==> src/rtl/rpn_evaluator.sv <==
// Fixed-point RPN expression evaluator: fetches tokens from an external queue and runs them on a value stack.
// Optional POW operator is compiled in when RPN_EVALUATOR_POW_EN is defined.
module rpn_evaluator #(
  parameter int INTEGER_PART_WIDTH    = 8,
  parameter int FRACTIONAL_PART_WIDTH = 8,
  parameter int OUTPUT_QUEUE_SIZE     = 64,
  parameter int STACK_SIZE            = 16,
  localparam int NUMBER_WIDTH = INTEGER_PART_WIDTH + FRACTIONAL_PART_WIDTH,
  localparam int QI           = $clog2(OUTPUT_QUEUE_SIZE)
) (
  input  logic                    clk,
  input  logic                    rst,
  input  logic                    start,
  input  logic [NUMBER_WIDTH-1:0] x,
  input  logic [QI:0]             length,
  output logic                    queue_read,
  output logic [QI-1:0]           queue_index,
  input  logic [NUMBER_WIDTH:0]   queue_data,
  input  logic                    queue_valid,
  output logic                    busy,
  output logic                    done,
  output logic [NUMBER_WIDTH-1:0] result,
  output logic                    error,
  output logic [2:0]              error_code
);
  localparam int NW  = NUMBER_WIDTH;
  localparam int FW  = FRACTIONAL_PART_WIDTH;
  localparam int DW  = NW + FW;
  localparam int SPW = $clog2(STACK_SIZE);
  localparam int CW  = INTEGER_PART_WIDTH + $clog2(DW);

  typedef enum logic [2:0] {
    S_IDLE   = 3'd0,
    S_FETCH  = 3'd1,
    S_WAIT   = 3'd2,
    S_EXEC   = 3'd3,
    S_MULT   = 3'd4,
    S_DIVIDE = 3'd5,
`ifdef RPN_EVALUATOR_POW_EN
    S_POWER  = 3'd6,
`endif
    S_FINISH = 3'd7
  } state_t;

  function automatic logic [NW-1:0] fx_mul(input logic [NW-1:0] a, input logic [NW-1:0] b);
    logic signed [2*NW-1:0] p;
    p = $signed({{NW{a[NW-1]}}, a}) * $signed({{NW{b[NW-1]}}, b});
    fx_mul = p[FW +: NW];
  endfunction

  function automatic logic [NW-1:0] fx_abs(input logic [NW-1:0] v);
    fx_abs = v[NW-1] ? (~v + NW'(1)) : v;
  endfunction

  state_t            state_q, state_d;
  logic [SPW:0]      sp_q, sp_d;
  logic [QI-1:0]     idx_q, idx_d;
  logic [QI:0]       len_q, len_d;
  logic [NW-1:0]     x_q, x_d;
  logic [NW:0]       tok_q, tok_d;
  logic [2:0]        err_q, err_d;
  logic [NW-1:0]     op_a_q, op_a_d, op_b_q, op_b_d;
  logic [NW-1:0]     rem_q, rem_d;
  logic [DW-1:0]     quo_q, quo_d;
  logic [CW-1:0]     cnt_q, cnt_d;
  logic              neg_q, neg_d;
`ifdef RPN_EVALUATOR_POW_EN
  logic [NW-1:0]     acc_q, acc_d;
`endif
  logic              queue_read_q, queue_read_d, busy_q, busy_d, done_q, done_d;
  logic              error_q, error_d;
  logic [2:0]        error_code_q, error_code_d;
  logic [NW-1:0]     result_q, result_d;

  logic [NW-1:0]     stack_q [STACK_SIZE];
  logic              stk_we_s;
  logic [SPW-1:0]    stk_wa_s;
  logic [NW-1:0]     stk_wd_s;
  logic [NW-1:0]     a_s, b_s;
  logic              is_bin_s, advance_s, ge_s;
  logic [NW:0]       rem_sh_s;
  logic [NW-1:0]     rem_nx_s, quo_lo_s;
  logic [DW-1:0]     quo_nx_s;
  logic [QI:0]       idx_nx_s;

  assign a_s = stack_q[sp_q[SPW-1:0] - SPW'(2)];
  assign b_s = stack_q[sp_q[SPW-1:0] - SPW'(1)];

  // Next-state, datapath and output computation.
  always_comb begin
    state_d = state_q;  sp_d = sp_q;  idx_d = idx_q;  len_d = len_q;  x_d = x_q;
    tok_d = tok_q;  err_d = err_q;  op_a_d = op_a_q;  op_b_d = op_b_q;
    rem_d = rem_q;  quo_d = quo_q;  cnt_d = cnt_q;  neg_d = neg_q;
`ifdef RPN_EVALUATOR_POW_EN
    acc_d = acc_q;
`endif
    done_d = 1'b0;  result_d = result_q;  error_d = error_q;  error_code_d = error_code_q;
    stk_we_s = 1'b0;  stk_wa_s = sp_q[SPW-1:0];  stk_wd_s = '0;  advance_s = 1'b0;
    case (tok_q[2:0])
      3'd0, 3'd1, 3'd2, 3'd3: is_bin_s = 1'b1;
`ifdef RPN_EVALUATOR_POW_EN
      3'd4:                   is_bin_s = 1'b1;
`endif
      default:                is_bin_s = 1'b0;
    endcase
    // Restoring divider step: one quotient bit per cycle from the dividend MSB.
    rem_sh_s = {rem_q, quo_q[DW-1]};
    ge_s     = rem_sh_s >= {1'b0, op_b_q};
    rem_nx_s = ge_s ? (rem_sh_s[NW-1:0] - op_b_q) : rem_sh_s[NW-1:0];
    quo_nx_s = {quo_q[DW-2:0], ge_s};
    quo_lo_s = neg_q ? (~quo_nx_s[NW-1:0] + NW'(1)) : quo_nx_s[NW-1:0];
    idx_nx_s = {1'b0, idx_q} + (QI+1)'(1);

    case (state_q)
      S_IDLE: begin
        if (start) begin
          sp_d = '0;  idx_d = '0;  x_d = x;  len_d = length;  err_d = 3'd0;
          result_d = '0;  error_d = 1'b0;  error_code_d = 3'd0;
          state_d = (length == '0) ? S_FINISH : S_FETCH;
        end else begin
          state_d = S_IDLE;
        end
      end
      S_FETCH: state_d = S_WAIT;
      S_WAIT: begin
        if (queue_valid) begin
          tok_d   = queue_data;
          state_d = S_EXEC;
        end else begin
          state_d = S_WAIT;
        end
      end
      S_EXEC: begin
        if (!tok_q[NW] || tok_q[2:0] == 3'd6) begin
          if (sp_q == (SPW+1)'(STACK_SIZE)) begin
            err_d = 3'd2;  state_d = S_FINISH;
          end else begin
            stk_we_s = 1'b1;
            stk_wd_s = tok_q[NW] ? x_q : tok_q[NW-1:0];
            sp_d = sp_q + (SPW+1)'(1);
            advance_s = 1'b1;
          end
        end else if (!is_bin_s) begin
          err_d = 3'd4;  state_d = S_FINISH;
        end else if (sp_q < (SPW+1)'(2)) begin
          err_d = 3'd1;  state_d = S_FINISH;
        end else begin
          op_a_d = a_s;  op_b_d = b_s;
          case (tok_q[2:0])
            3'd0, 3'd1: begin
              stk_we_s = 1'b1;
              stk_wa_s = sp_q[SPW-1:0] - SPW'(2);
              stk_wd_s = (tok_q[2:0] == 3'd0) ? (a_s + b_s) : (a_s - b_s);
              sp_d = sp_q - (SPW+1)'(1);
              advance_s = 1'b1;
            end
            3'd2: begin
              sp_d = sp_q - (SPW+1)'(2);  state_d = S_MULT;
            end
            3'd3: begin
              if (b_s == '0) begin
                err_d = 3'd3;  state_d = S_FINISH;
              end else begin
                op_b_d = fx_abs(b_s);
                quo_d  = {fx_abs(a_s), {FW{1'b0}}};
                rem_d  = '0;  cnt_d = '0;  neg_d = a_s[NW-1] ^ b_s[NW-1];
                sp_d = sp_q - (SPW+1)'(2);  state_d = S_DIVIDE;
              end
            end
`ifdef RPN_EVALUATOR_POW_EN
            3'd4: begin
              if (b_s[NW-1]) begin
                err_d = 3'd4;  state_d = S_FINISH;
              end else begin
                acc_d = NW'(1) << FW;
                cnt_d = CW'(b_s[NW-2:FW]);
                sp_d = sp_q - (SPW+1)'(2);  state_d = S_POWER;
              end
            end
`endif
            default: begin
              err_d = 3'd4;  state_d = S_FINISH;
            end
          endcase
        end
      end
      S_MULT: begin
        stk_we_s = 1'b1;  stk_wd_s = fx_mul(op_a_q, op_b_q);
        sp_d = sp_q + (SPW+1)'(1);  advance_s = 1'b1;
      end
      S_DIVIDE: begin
        rem_d = rem_nx_s;  quo_d = quo_nx_s;
        if (cnt_q == CW'(DW-1)) begin
          stk_we_s = 1'b1;  stk_wd_s = quo_lo_s;
          sp_d = sp_q + (SPW+1)'(1);  advance_s = 1'b1;
        end else begin
          cnt_d = cnt_q + CW'(1);
        end
      end
`ifdef RPN_EVALUATOR_POW_EN
      S_POWER: begin
        if (cnt_q == '0) begin
          stk_we_s = 1'b1;  stk_wd_s = acc_q;
          sp_d = sp_q + (SPW+1)'(1);  advance_s = 1'b1;
        end else begin
          acc_d = fx_mul(acc_q, op_a_q);
          cnt_d = cnt_q - CW'(1);
        end
      end
`endif
      S_FINISH: begin
        done_d  = 1'b1;
        state_d = S_IDLE;
        if (err_q != 3'd0) begin
          error_d = 1'b1;  error_code_d = err_q;  result_d = '0;
        end else if (sp_q != (SPW+1)'(1)) begin
          error_d = 1'b1;  error_code_d = 3'd5;  result_d = '0;
        end else begin
          error_d = 1'b0;  error_code_d = 3'd0;  result_d = b_s;
        end
      end
      default: state_d = S_IDLE;
    endcase

    if (advance_s) begin
      if (idx_nx_s == len_q) begin
        state_d = S_FINISH;
      end else begin
        idx_d   = idx_nx_s[QI-1:0];
        state_d = S_FETCH;
      end
    end else begin
      idx_d = idx_d;
    end
    queue_read_d = (state_d == S_FETCH);
    busy_d       = (state_d != S_IDLE);
  end

  // Control and output registers.
  always_ff @(posedge clk or posedge rst) begin
    if (rst) begin
      state_q <= S_IDLE;  sp_q <= '0;  idx_q <= '0;  len_q <= '0;  x_q <= '0;
      tok_q <= '0;  err_q <= 3'd0;  op_a_q <= '0;  op_b_q <= '0;
      rem_q <= '0;  quo_q <= '0;  cnt_q <= '0;  neg_q <= 1'b0;
`ifdef RPN_EVALUATOR_POW_EN
      acc_q <= '0;
`endif
      queue_read_q <= 1'b0;  busy_q <= 1'b0;  done_q <= 1'b0;
      result_q <= '0;  error_q <= 1'b0;  error_code_q <= 3'd0;
    end else begin
      state_q <= state_d;  sp_q <= sp_d;  idx_q <= idx_d;  len_q <= len_d;  x_q <= x_d;
      tok_q <= tok_d;  err_q <= err_d;  op_a_q <= op_a_d;  op_b_q <= op_b_d;
      rem_q <= rem_d;  quo_q <= quo_d;  cnt_q <= cnt_d;  neg_q <= neg_d;
`ifdef RPN_EVALUATOR_POW_EN
      acc_q <= acc_d;
`endif
      queue_read_q <= queue_read_d;  busy_q <= busy_d;  done_q <= done_d;
      result_q <= result_d;  error_q <= error_d;  error_code_q <= error_code_d;
    end
  end

  // Value stack storage; contents are deliberately left unreset.
  always_ff @(posedge clk) begin
    if (stk_we_s) begin
      stack_q[stk_wa_s] <= stk_wd_s;
    end
  end

  assign queue_read  = queue_read_q;
  assign queue_index = idx_q;
  assign busy        = busy_q;
  assign done        = done_q;
  assign result      = result_q;
  assign error       = error_q;
  assign error_code  = error_code_q;
endmodule
==> config.mk <==
export PLATFORM = ihp-sg13g2
export DESIGN_NAME = rpn_evaluator
export DESIGN_NICKNAME = d
export VERILOG_FILES = /design/src/rtl/rpn_evaluator.sv
export SDC_FILE = /design/constraint.sdc
export NUM_CORES = 2
export LEC_CHECK = 0
export BUFFER_PORTS_ARGS = -buffer_cell sg13g2_buf_4
export CORE_UTILIZATION = 60
export CTS_CLUSTER_DIAMETER = 40
export DETAILED_ROUTE_END_ITERATION = 8
export PLACE_DENSITY_LB_ADDON = 0.15
export REMOVE_ABC_BUFFERS = 1
export SLEW_MARGIN = 30
export SYNTH_ARGS = -nofsm -noshare
export SYNTH_HDL_FRONTEND = slang
export SYNTH_SLANG_ARGS = --single-unit
==> constraint.sdc <==
create_clock -name clk -period 5.75 [get_ports clk]
set_clock_uncertainty 0.2 [all_clocks]
set_input_delay 1.15 -clock clk [delete_from_list [all_inputs] [get_ports clk]]
set_output_delay 1.15 -clock clk [all_outputs]
set_load 0.02 [all_outputs]
After elaboration in Yosys (flattened, before gate mapping)
Memories as Yosys holds them, arrays and structs flattened.
Index checks and enable logic that the tools add are counted.
{ "totals": {"regBits": 166, "ram_bits": 256, "output_inout_bits": 29, "wordCells": 193, "mem_count": 1} }
{ "memory_table": {"columns": ["memory", "words", "width", "read_ports", "rd_ports_with_merged_regs", "wr", "line", "rtl"], "rows": [
  ["stack_q", 16, 16, 2, 0, 1, "75", "logic [NW-1:0] stack_q [STACK_SIZE];"]
]} }
{ "classes": {"addsub": 13, "multipliers": 1, "n_lt_le_gt_ge": 2, "eq_ne": 31, "n_mux": 94, "n_bitwise": 7, "n_reduce_logical": 25} }
{ "ops": {"columns": ["operator", "n"], "rows": [
  ["$mux W16", 22],
  ["$mux W24", 5],
  ["$mux W13", 6],
  ["$pmux W16 S2", 2],
  ["$add A16 B1 Y16 const B", 3],
  ["$mux W3", 16],
  ["$not A16 Y16", 3],
  ["$pmux W16 S3", 1],
  ["$pmux W24 S2", 1],
  ["$mux W5", 7],
  ["$sub A16 B16 Y16", 2],
  ["$pmux W13 S2", 1],
  ["$mul A16 B16 Y24", 1],
  ["$mux W6", 4],
  ["$mux W4", 5],
  ["$pmux W5 S4", 1],
  ["$pmux W3 S2", 3],
  ["$ge A17 B16 Y1", 1],
  ["$add A16 B16 Y16", 1],
  ["$logic_not A16 Y1", 1],
  ["$pmux W3 S5", 1],
  ["$pmux W5 S3", 1],
  ["$mux W1", 14],
  ["$ne A2 B2 Y1 const B", 7],
  ["43 further kinds", 64]
]} }

Longest topological paths before layout
An unclocked memory read counts as a cell.
{ "logic_depth": {"word_depth": 11, "mapped_depth": 32, "depth_no_buf": 22} }

Worst setup path after synthesis
No wires, ideal clock.
{ "synth_timing": {"path_kind": "register -> register", "from": "reg sp_q[0]", "to": "mem stack_q[10][15] (netlist bit)", "setup_time_ps": 122, "arrival_time_ps": 3493, "required_time_ps": 5428, "setup_slack_ps": 1936, "stages_incl_launch_ff": 32, "n_path_buf": 9, "path_cell_list": "dfrbpq_1 -> buf_8 -> nor2_1 -> buf_4 -> xnor2_1 -> buf_4 -> mux4_1 -> buf_4 -> or4_1 -> buf_1 -> nor4_1 -> buf_2 -> a21oi_1 -> mux2_1 -> buf_1 -> nand3_1 -> a221oi_1 -> a21o_1 -> nor3_1 -> o21ai_1 -> a21oi_1 -> and2_1 -> nor2b_2 -> a21oi_1 -> o21ai_1 -> o21ai_1 -> xnor2_1 -> a221oi_1 -> nand3_1 -> buf_8 -> buf_8 -> mux2_1"} }
{ "synth_between": {"elab_chain_cells": 9, "elab_cells_between_ends": 26} }
{ "synth_rtl": {"columns": ["item", "line", "rtl"], "rows": [
  ["from (decl)", "56", "logic [SPW:0] sp_q, sp_d;"],
  ["from (signal assigned)", "242", "state_q <= S_IDLE; sp_q <= '0; idx_q <= '0; len_q <= '0; x_q <= '0;"],
  ["from (signal assigned)", "251", "state_q <= state_d; sp_q <= sp_d; idx_q <= idx_d; len_q <= len_d; x_q <= x_d;"],
  ["$sub A4 B2 Y4 or $sub A4 B1 Y4 (tied branches)", "86, 152, 87", null],
  ["$mem_v2 Z16 W16", null, null],
  ["$sub A16 B16 Y16 or $add A16 B16 Y16 (tied branches)", "153", "stk_wd_s = (tok_q[2:0] == 3'd0) ? (a_s + b_s) : (a_s - b_s);"],
  ["$mux W16", "153", null],
  ["$mux W16", "149", "case (tok_q[2:0])"],
  ["$mux W16", "145", "end else if (sp_q < (SPW+1)'(2)) begin"],
  ["$mux W16", "143", "end else if (!is_bin_s) begin"],
  ["$mux W16", "134", "if (!tok_q[NW] || tok_q[2:0] == 3'd6) begin"],
  ["$pmux W16 S3", "114", "case (state_q)"],
  ["to (decl)", "75", null]
]} }
Several ways; a longest one is shown, not always the timed one.

Worst setup path in the final report
{ "layout_timing": {"from": "reg op_b_q[2]", "to": "mem stack_q[10][12] (netlist bit)"} }
{ "layout_between": {"elab_chain_cells": 6, "elab_cells_between_ends": 7} }
{ "layout_rtl": {"columns": ["item", "line", "rtl"], "rows": [
  ["from (decl)", "62", "logic [NW-1:0] op_a_q, op_a_d, op_b_q, op_b_d;"],
  ["from (signal assigned)", "252", "tok_q <= tok_d; err_q <= err_d; op_a_q <= op_a_d; op_b_q <= op_b_d;"],
  ["$ge A17 B16 Y1", "108", "ge_s = rem_sh_s >= {1'b0, op_b_q};"],
  ["$not A16 Y16", "111", "quo_lo_s = neg_q ? (~quo_nx_s[NW-1:0] + NW'(1)) : quo_nx_s[NW-1:0];"],
  ["$add A16 B1 Y16", "111", null],
  ["$mux W16", "111", null],
  ["$mux W16", "193", "if (cnt_q == CW'(DW-1)) begin"],
  ["$pmux W16 S3 *", "114", null]
]} }
Every way passes the cells marked *; elsewhere a longest branch is shown, timed or not.

==> flow_summary.toml <==
[status]
status = "finished, violations left"
violations = "max-fanout violations"

[finish]
fillers = 5212
final_net_count = 4603
final_area_sq_mm = 0.0705
regArea_sq_mm = 0.0207
multi_input_comb_area_sq_mm = 0.0374
antenna_cells = 0
layout-drive-gt1-share_pct = 6.04
final_util_pct = 66.2
syn_to_final_growth_pct = 9.20

[cts]
numClockSinks = 422
cts_tree = "done"
h-tree-depth = 4
max-clock-path-buffers = 3
cts-root-buf = "buf_16"
cts_inserted_buffers = 99
hold_buffers = 0
clock_latency_ps = 350
cts.reportedPaths.clkPinSlew_ps = 20

[global_route]
grt_pass1_wl_um = 215000
grtUsageTotal_pct = 14.0
grt_start_max_net_pins = 17
antenna_found_initial = 0
overflow = 0
grt_pass1_vias = 29291

[synthesis]
synth_top_area_share_pct = 32.0
synth_area_leaders = "dfrbpq_1, xnor2_1, mux2_1"
netlist.top_cell.by_area = "dfrbpq_1"
yosysSeqAreaShare_pct = 32.0
synthesis.area_sq_mm = 0.0645
netlist_instances = 4235
ys_ff_latch = 422
synthFlopType = "dfrbpq_1"
synth_area_per_cell_sq_um = 15.2
yosysMostFrequentCell = "nand2_1"
ys_types = 40
netlist_top_cells_count = "nand2_1, dfrbpq_1, xnor2_1, o21ai_1, mux2_1"
ys_warn_count = 1

[placement]
place_congestion = 0.520
place_ws_ps = 247
io_buffers = 72
placed_area_sq_mm = 0.0645
dp_hpwl_um = 115000

[sta]
fmax_mhz = 188
max_slew.worst_pin.slew_ps = 825
finalHoldViolCount = 0
setup_slack_ps = 430
drv_fanout = 1
drv_slew = 0
setup_viol = 0
fin_crit_sh_pct = 92.5
relSlewSlack_pct = 67.1
rsz0062_at_grt = "no"
fin_crit_ps = 5320
fin_tns_setup_ps = 0

[job]
maxCapViolCount = 0

[floorplan]
start_util_pct = 60.6
core_sq_mm = 0.106
die_w_um = 363
die_h_um = 363
io_pins = 73
die-area_sq_mm = 0.132
rows = 86
tap_cells = 0

[detailed_routing]
vias = 31071
wl_per_cell_um = 31.4
drt-pass1-iter-count = 5
wl_metal2_um = 72600
wl_um = 146000
drc = 0
wl_metal3_um = 61700
vias_per_cell = 6.71
dr.first_iter.drc_count = 2407
final_antenna_net_count = 0
routed-wl-metal4_um = 10900

[power]
p_leak_uw = 2.70
peakVddDrop_uv = 11100
power_density_mw_per_mm2 = 219

[worst_setup_path]
path_max_fanout = 8
worstSetupEndpointType = "flip-flop"
critPathRequiredTime_ps = 5760
critical_path_class = "reg -> reg"
worst_ep_arrival_time_ps = 5330
worstSetupStartpointType = "flip-flop"

[worst_hold_path]
hp-class = "reg -> reg"
-- sequential cells by signal, summed over array words and instances, names as in the netlist, 5 cells and up --
signal,flops
result,16
op_b_q,16
tok_q,17
queue_index,6
x_q,16
len_q,7
rem_q,16
sp_q,5
stack_q,256
op_a_q,16
quo_q,24
cnt_q,13
-- routing by layer --
metal   GRT usage (%)  part of all wire (%)
Metal2           35.2                    50
Metal4          0.929                   7.5
Metal3           21.3                    42
Metal5         0.0597                  0.24
-- cell usage in the layout, fill, tap and decap left out, types with 128 or more instances in the layout --
cell	count
buf_1	375
o21ai_1	400
a21oi_1	166
tiehi	256
dfrbpq_1	422
nand2b_1	128
nor2_1	240
nand2_1	488
a22oi_1	136
xnor2_1	416
mux2_1	330
-- worst max-delay path, stage by stage, from the launching register on --
cell and delay [ps]:
dfrbpq_1 250, buf_1 180, buf_1 210, buf_1 210, nand2_1 130, xnor2_1 120
xnor2_1 280, a21o_1 200, nand4_1 210, a21oi_1 200, o21ai_1 110, a221oi_1 200
nand2b_1 120, xor2_1 140, xnor2_1 120, xnor2_1 210, a221oi_1 170, and4_1 130
nor4_2 320, a21o_1 200, o21ai_1 100, a21oi_1 160, xnor2_1 170, nand2_1 70
nand3_1 370, buf_1 260, mux2_1 150
-- cells by family after synthesis --
family                 count (synthesis)  share of synthesized area [%]
multiplexers                         415                           14.3
AND/OR/NAND/NOR                     1433                           19.0
AO/OA/AOI/OAI                        815                           12.6
buffers and inverters                612                           9.98
other                                  1                         0.0112
XOR/XNOR                             537                           12.1
flip-flops                           422                           32.0
-- area by class of cell --
type / count / area share, %
multi-input cells: 3200 / 53.1
flip-flops and latches: 422 / 29.3
clock buffers: 133 / 7.97
repair buffers: 466 / 5.62
tie cells: 256 / 2.64
inverters: 114 / 0.888
clock inverters: 41 / 0.443
-- worst paths after layout --
kind | from | depth (start not counted) | slack (ps) | endpoint
worst max-delay path | op_b_q[2] | 26 | 430 | stack_q[10][12]
worst min-delay path | op_a_q[11] | 2 | 90 | op_a_q[11]
worst max register to register | op_b_q[2] | 26 | 430 | stack_q[10][12]
worst min register to register | op_a_q[11] | 2 | 90 | op_a_q[11]
max in group asynchronous | rst | 6 | 3260 | op_a_q[15]
min in group asynchronous | rst | 2 | 1040 | tok_q[16]
-- timing repair --
item / in CTS / in global routing
resized for setup: 0 / 1
endpoints found under the setup margin: 0 / 33
setup buffers: 0 / 4
-- where the power goes --
part	switching (uW)	internal, uW
Sequential	367	4800
Clock	1220	3150
Combinational	3480	2440
-- stage by stage --
step                power, uW  instances  hold slack [ps]
floorplan                9460       3992             70.0
global placement        10900       4454             70.3
detailed placement      11000       4454             82.1
CTS                     15400       4628             91.0
global route            16100       4632             53.2
finish                  15500       4632             93.8
Note: power is estimated with default switching activity, not from simulation.
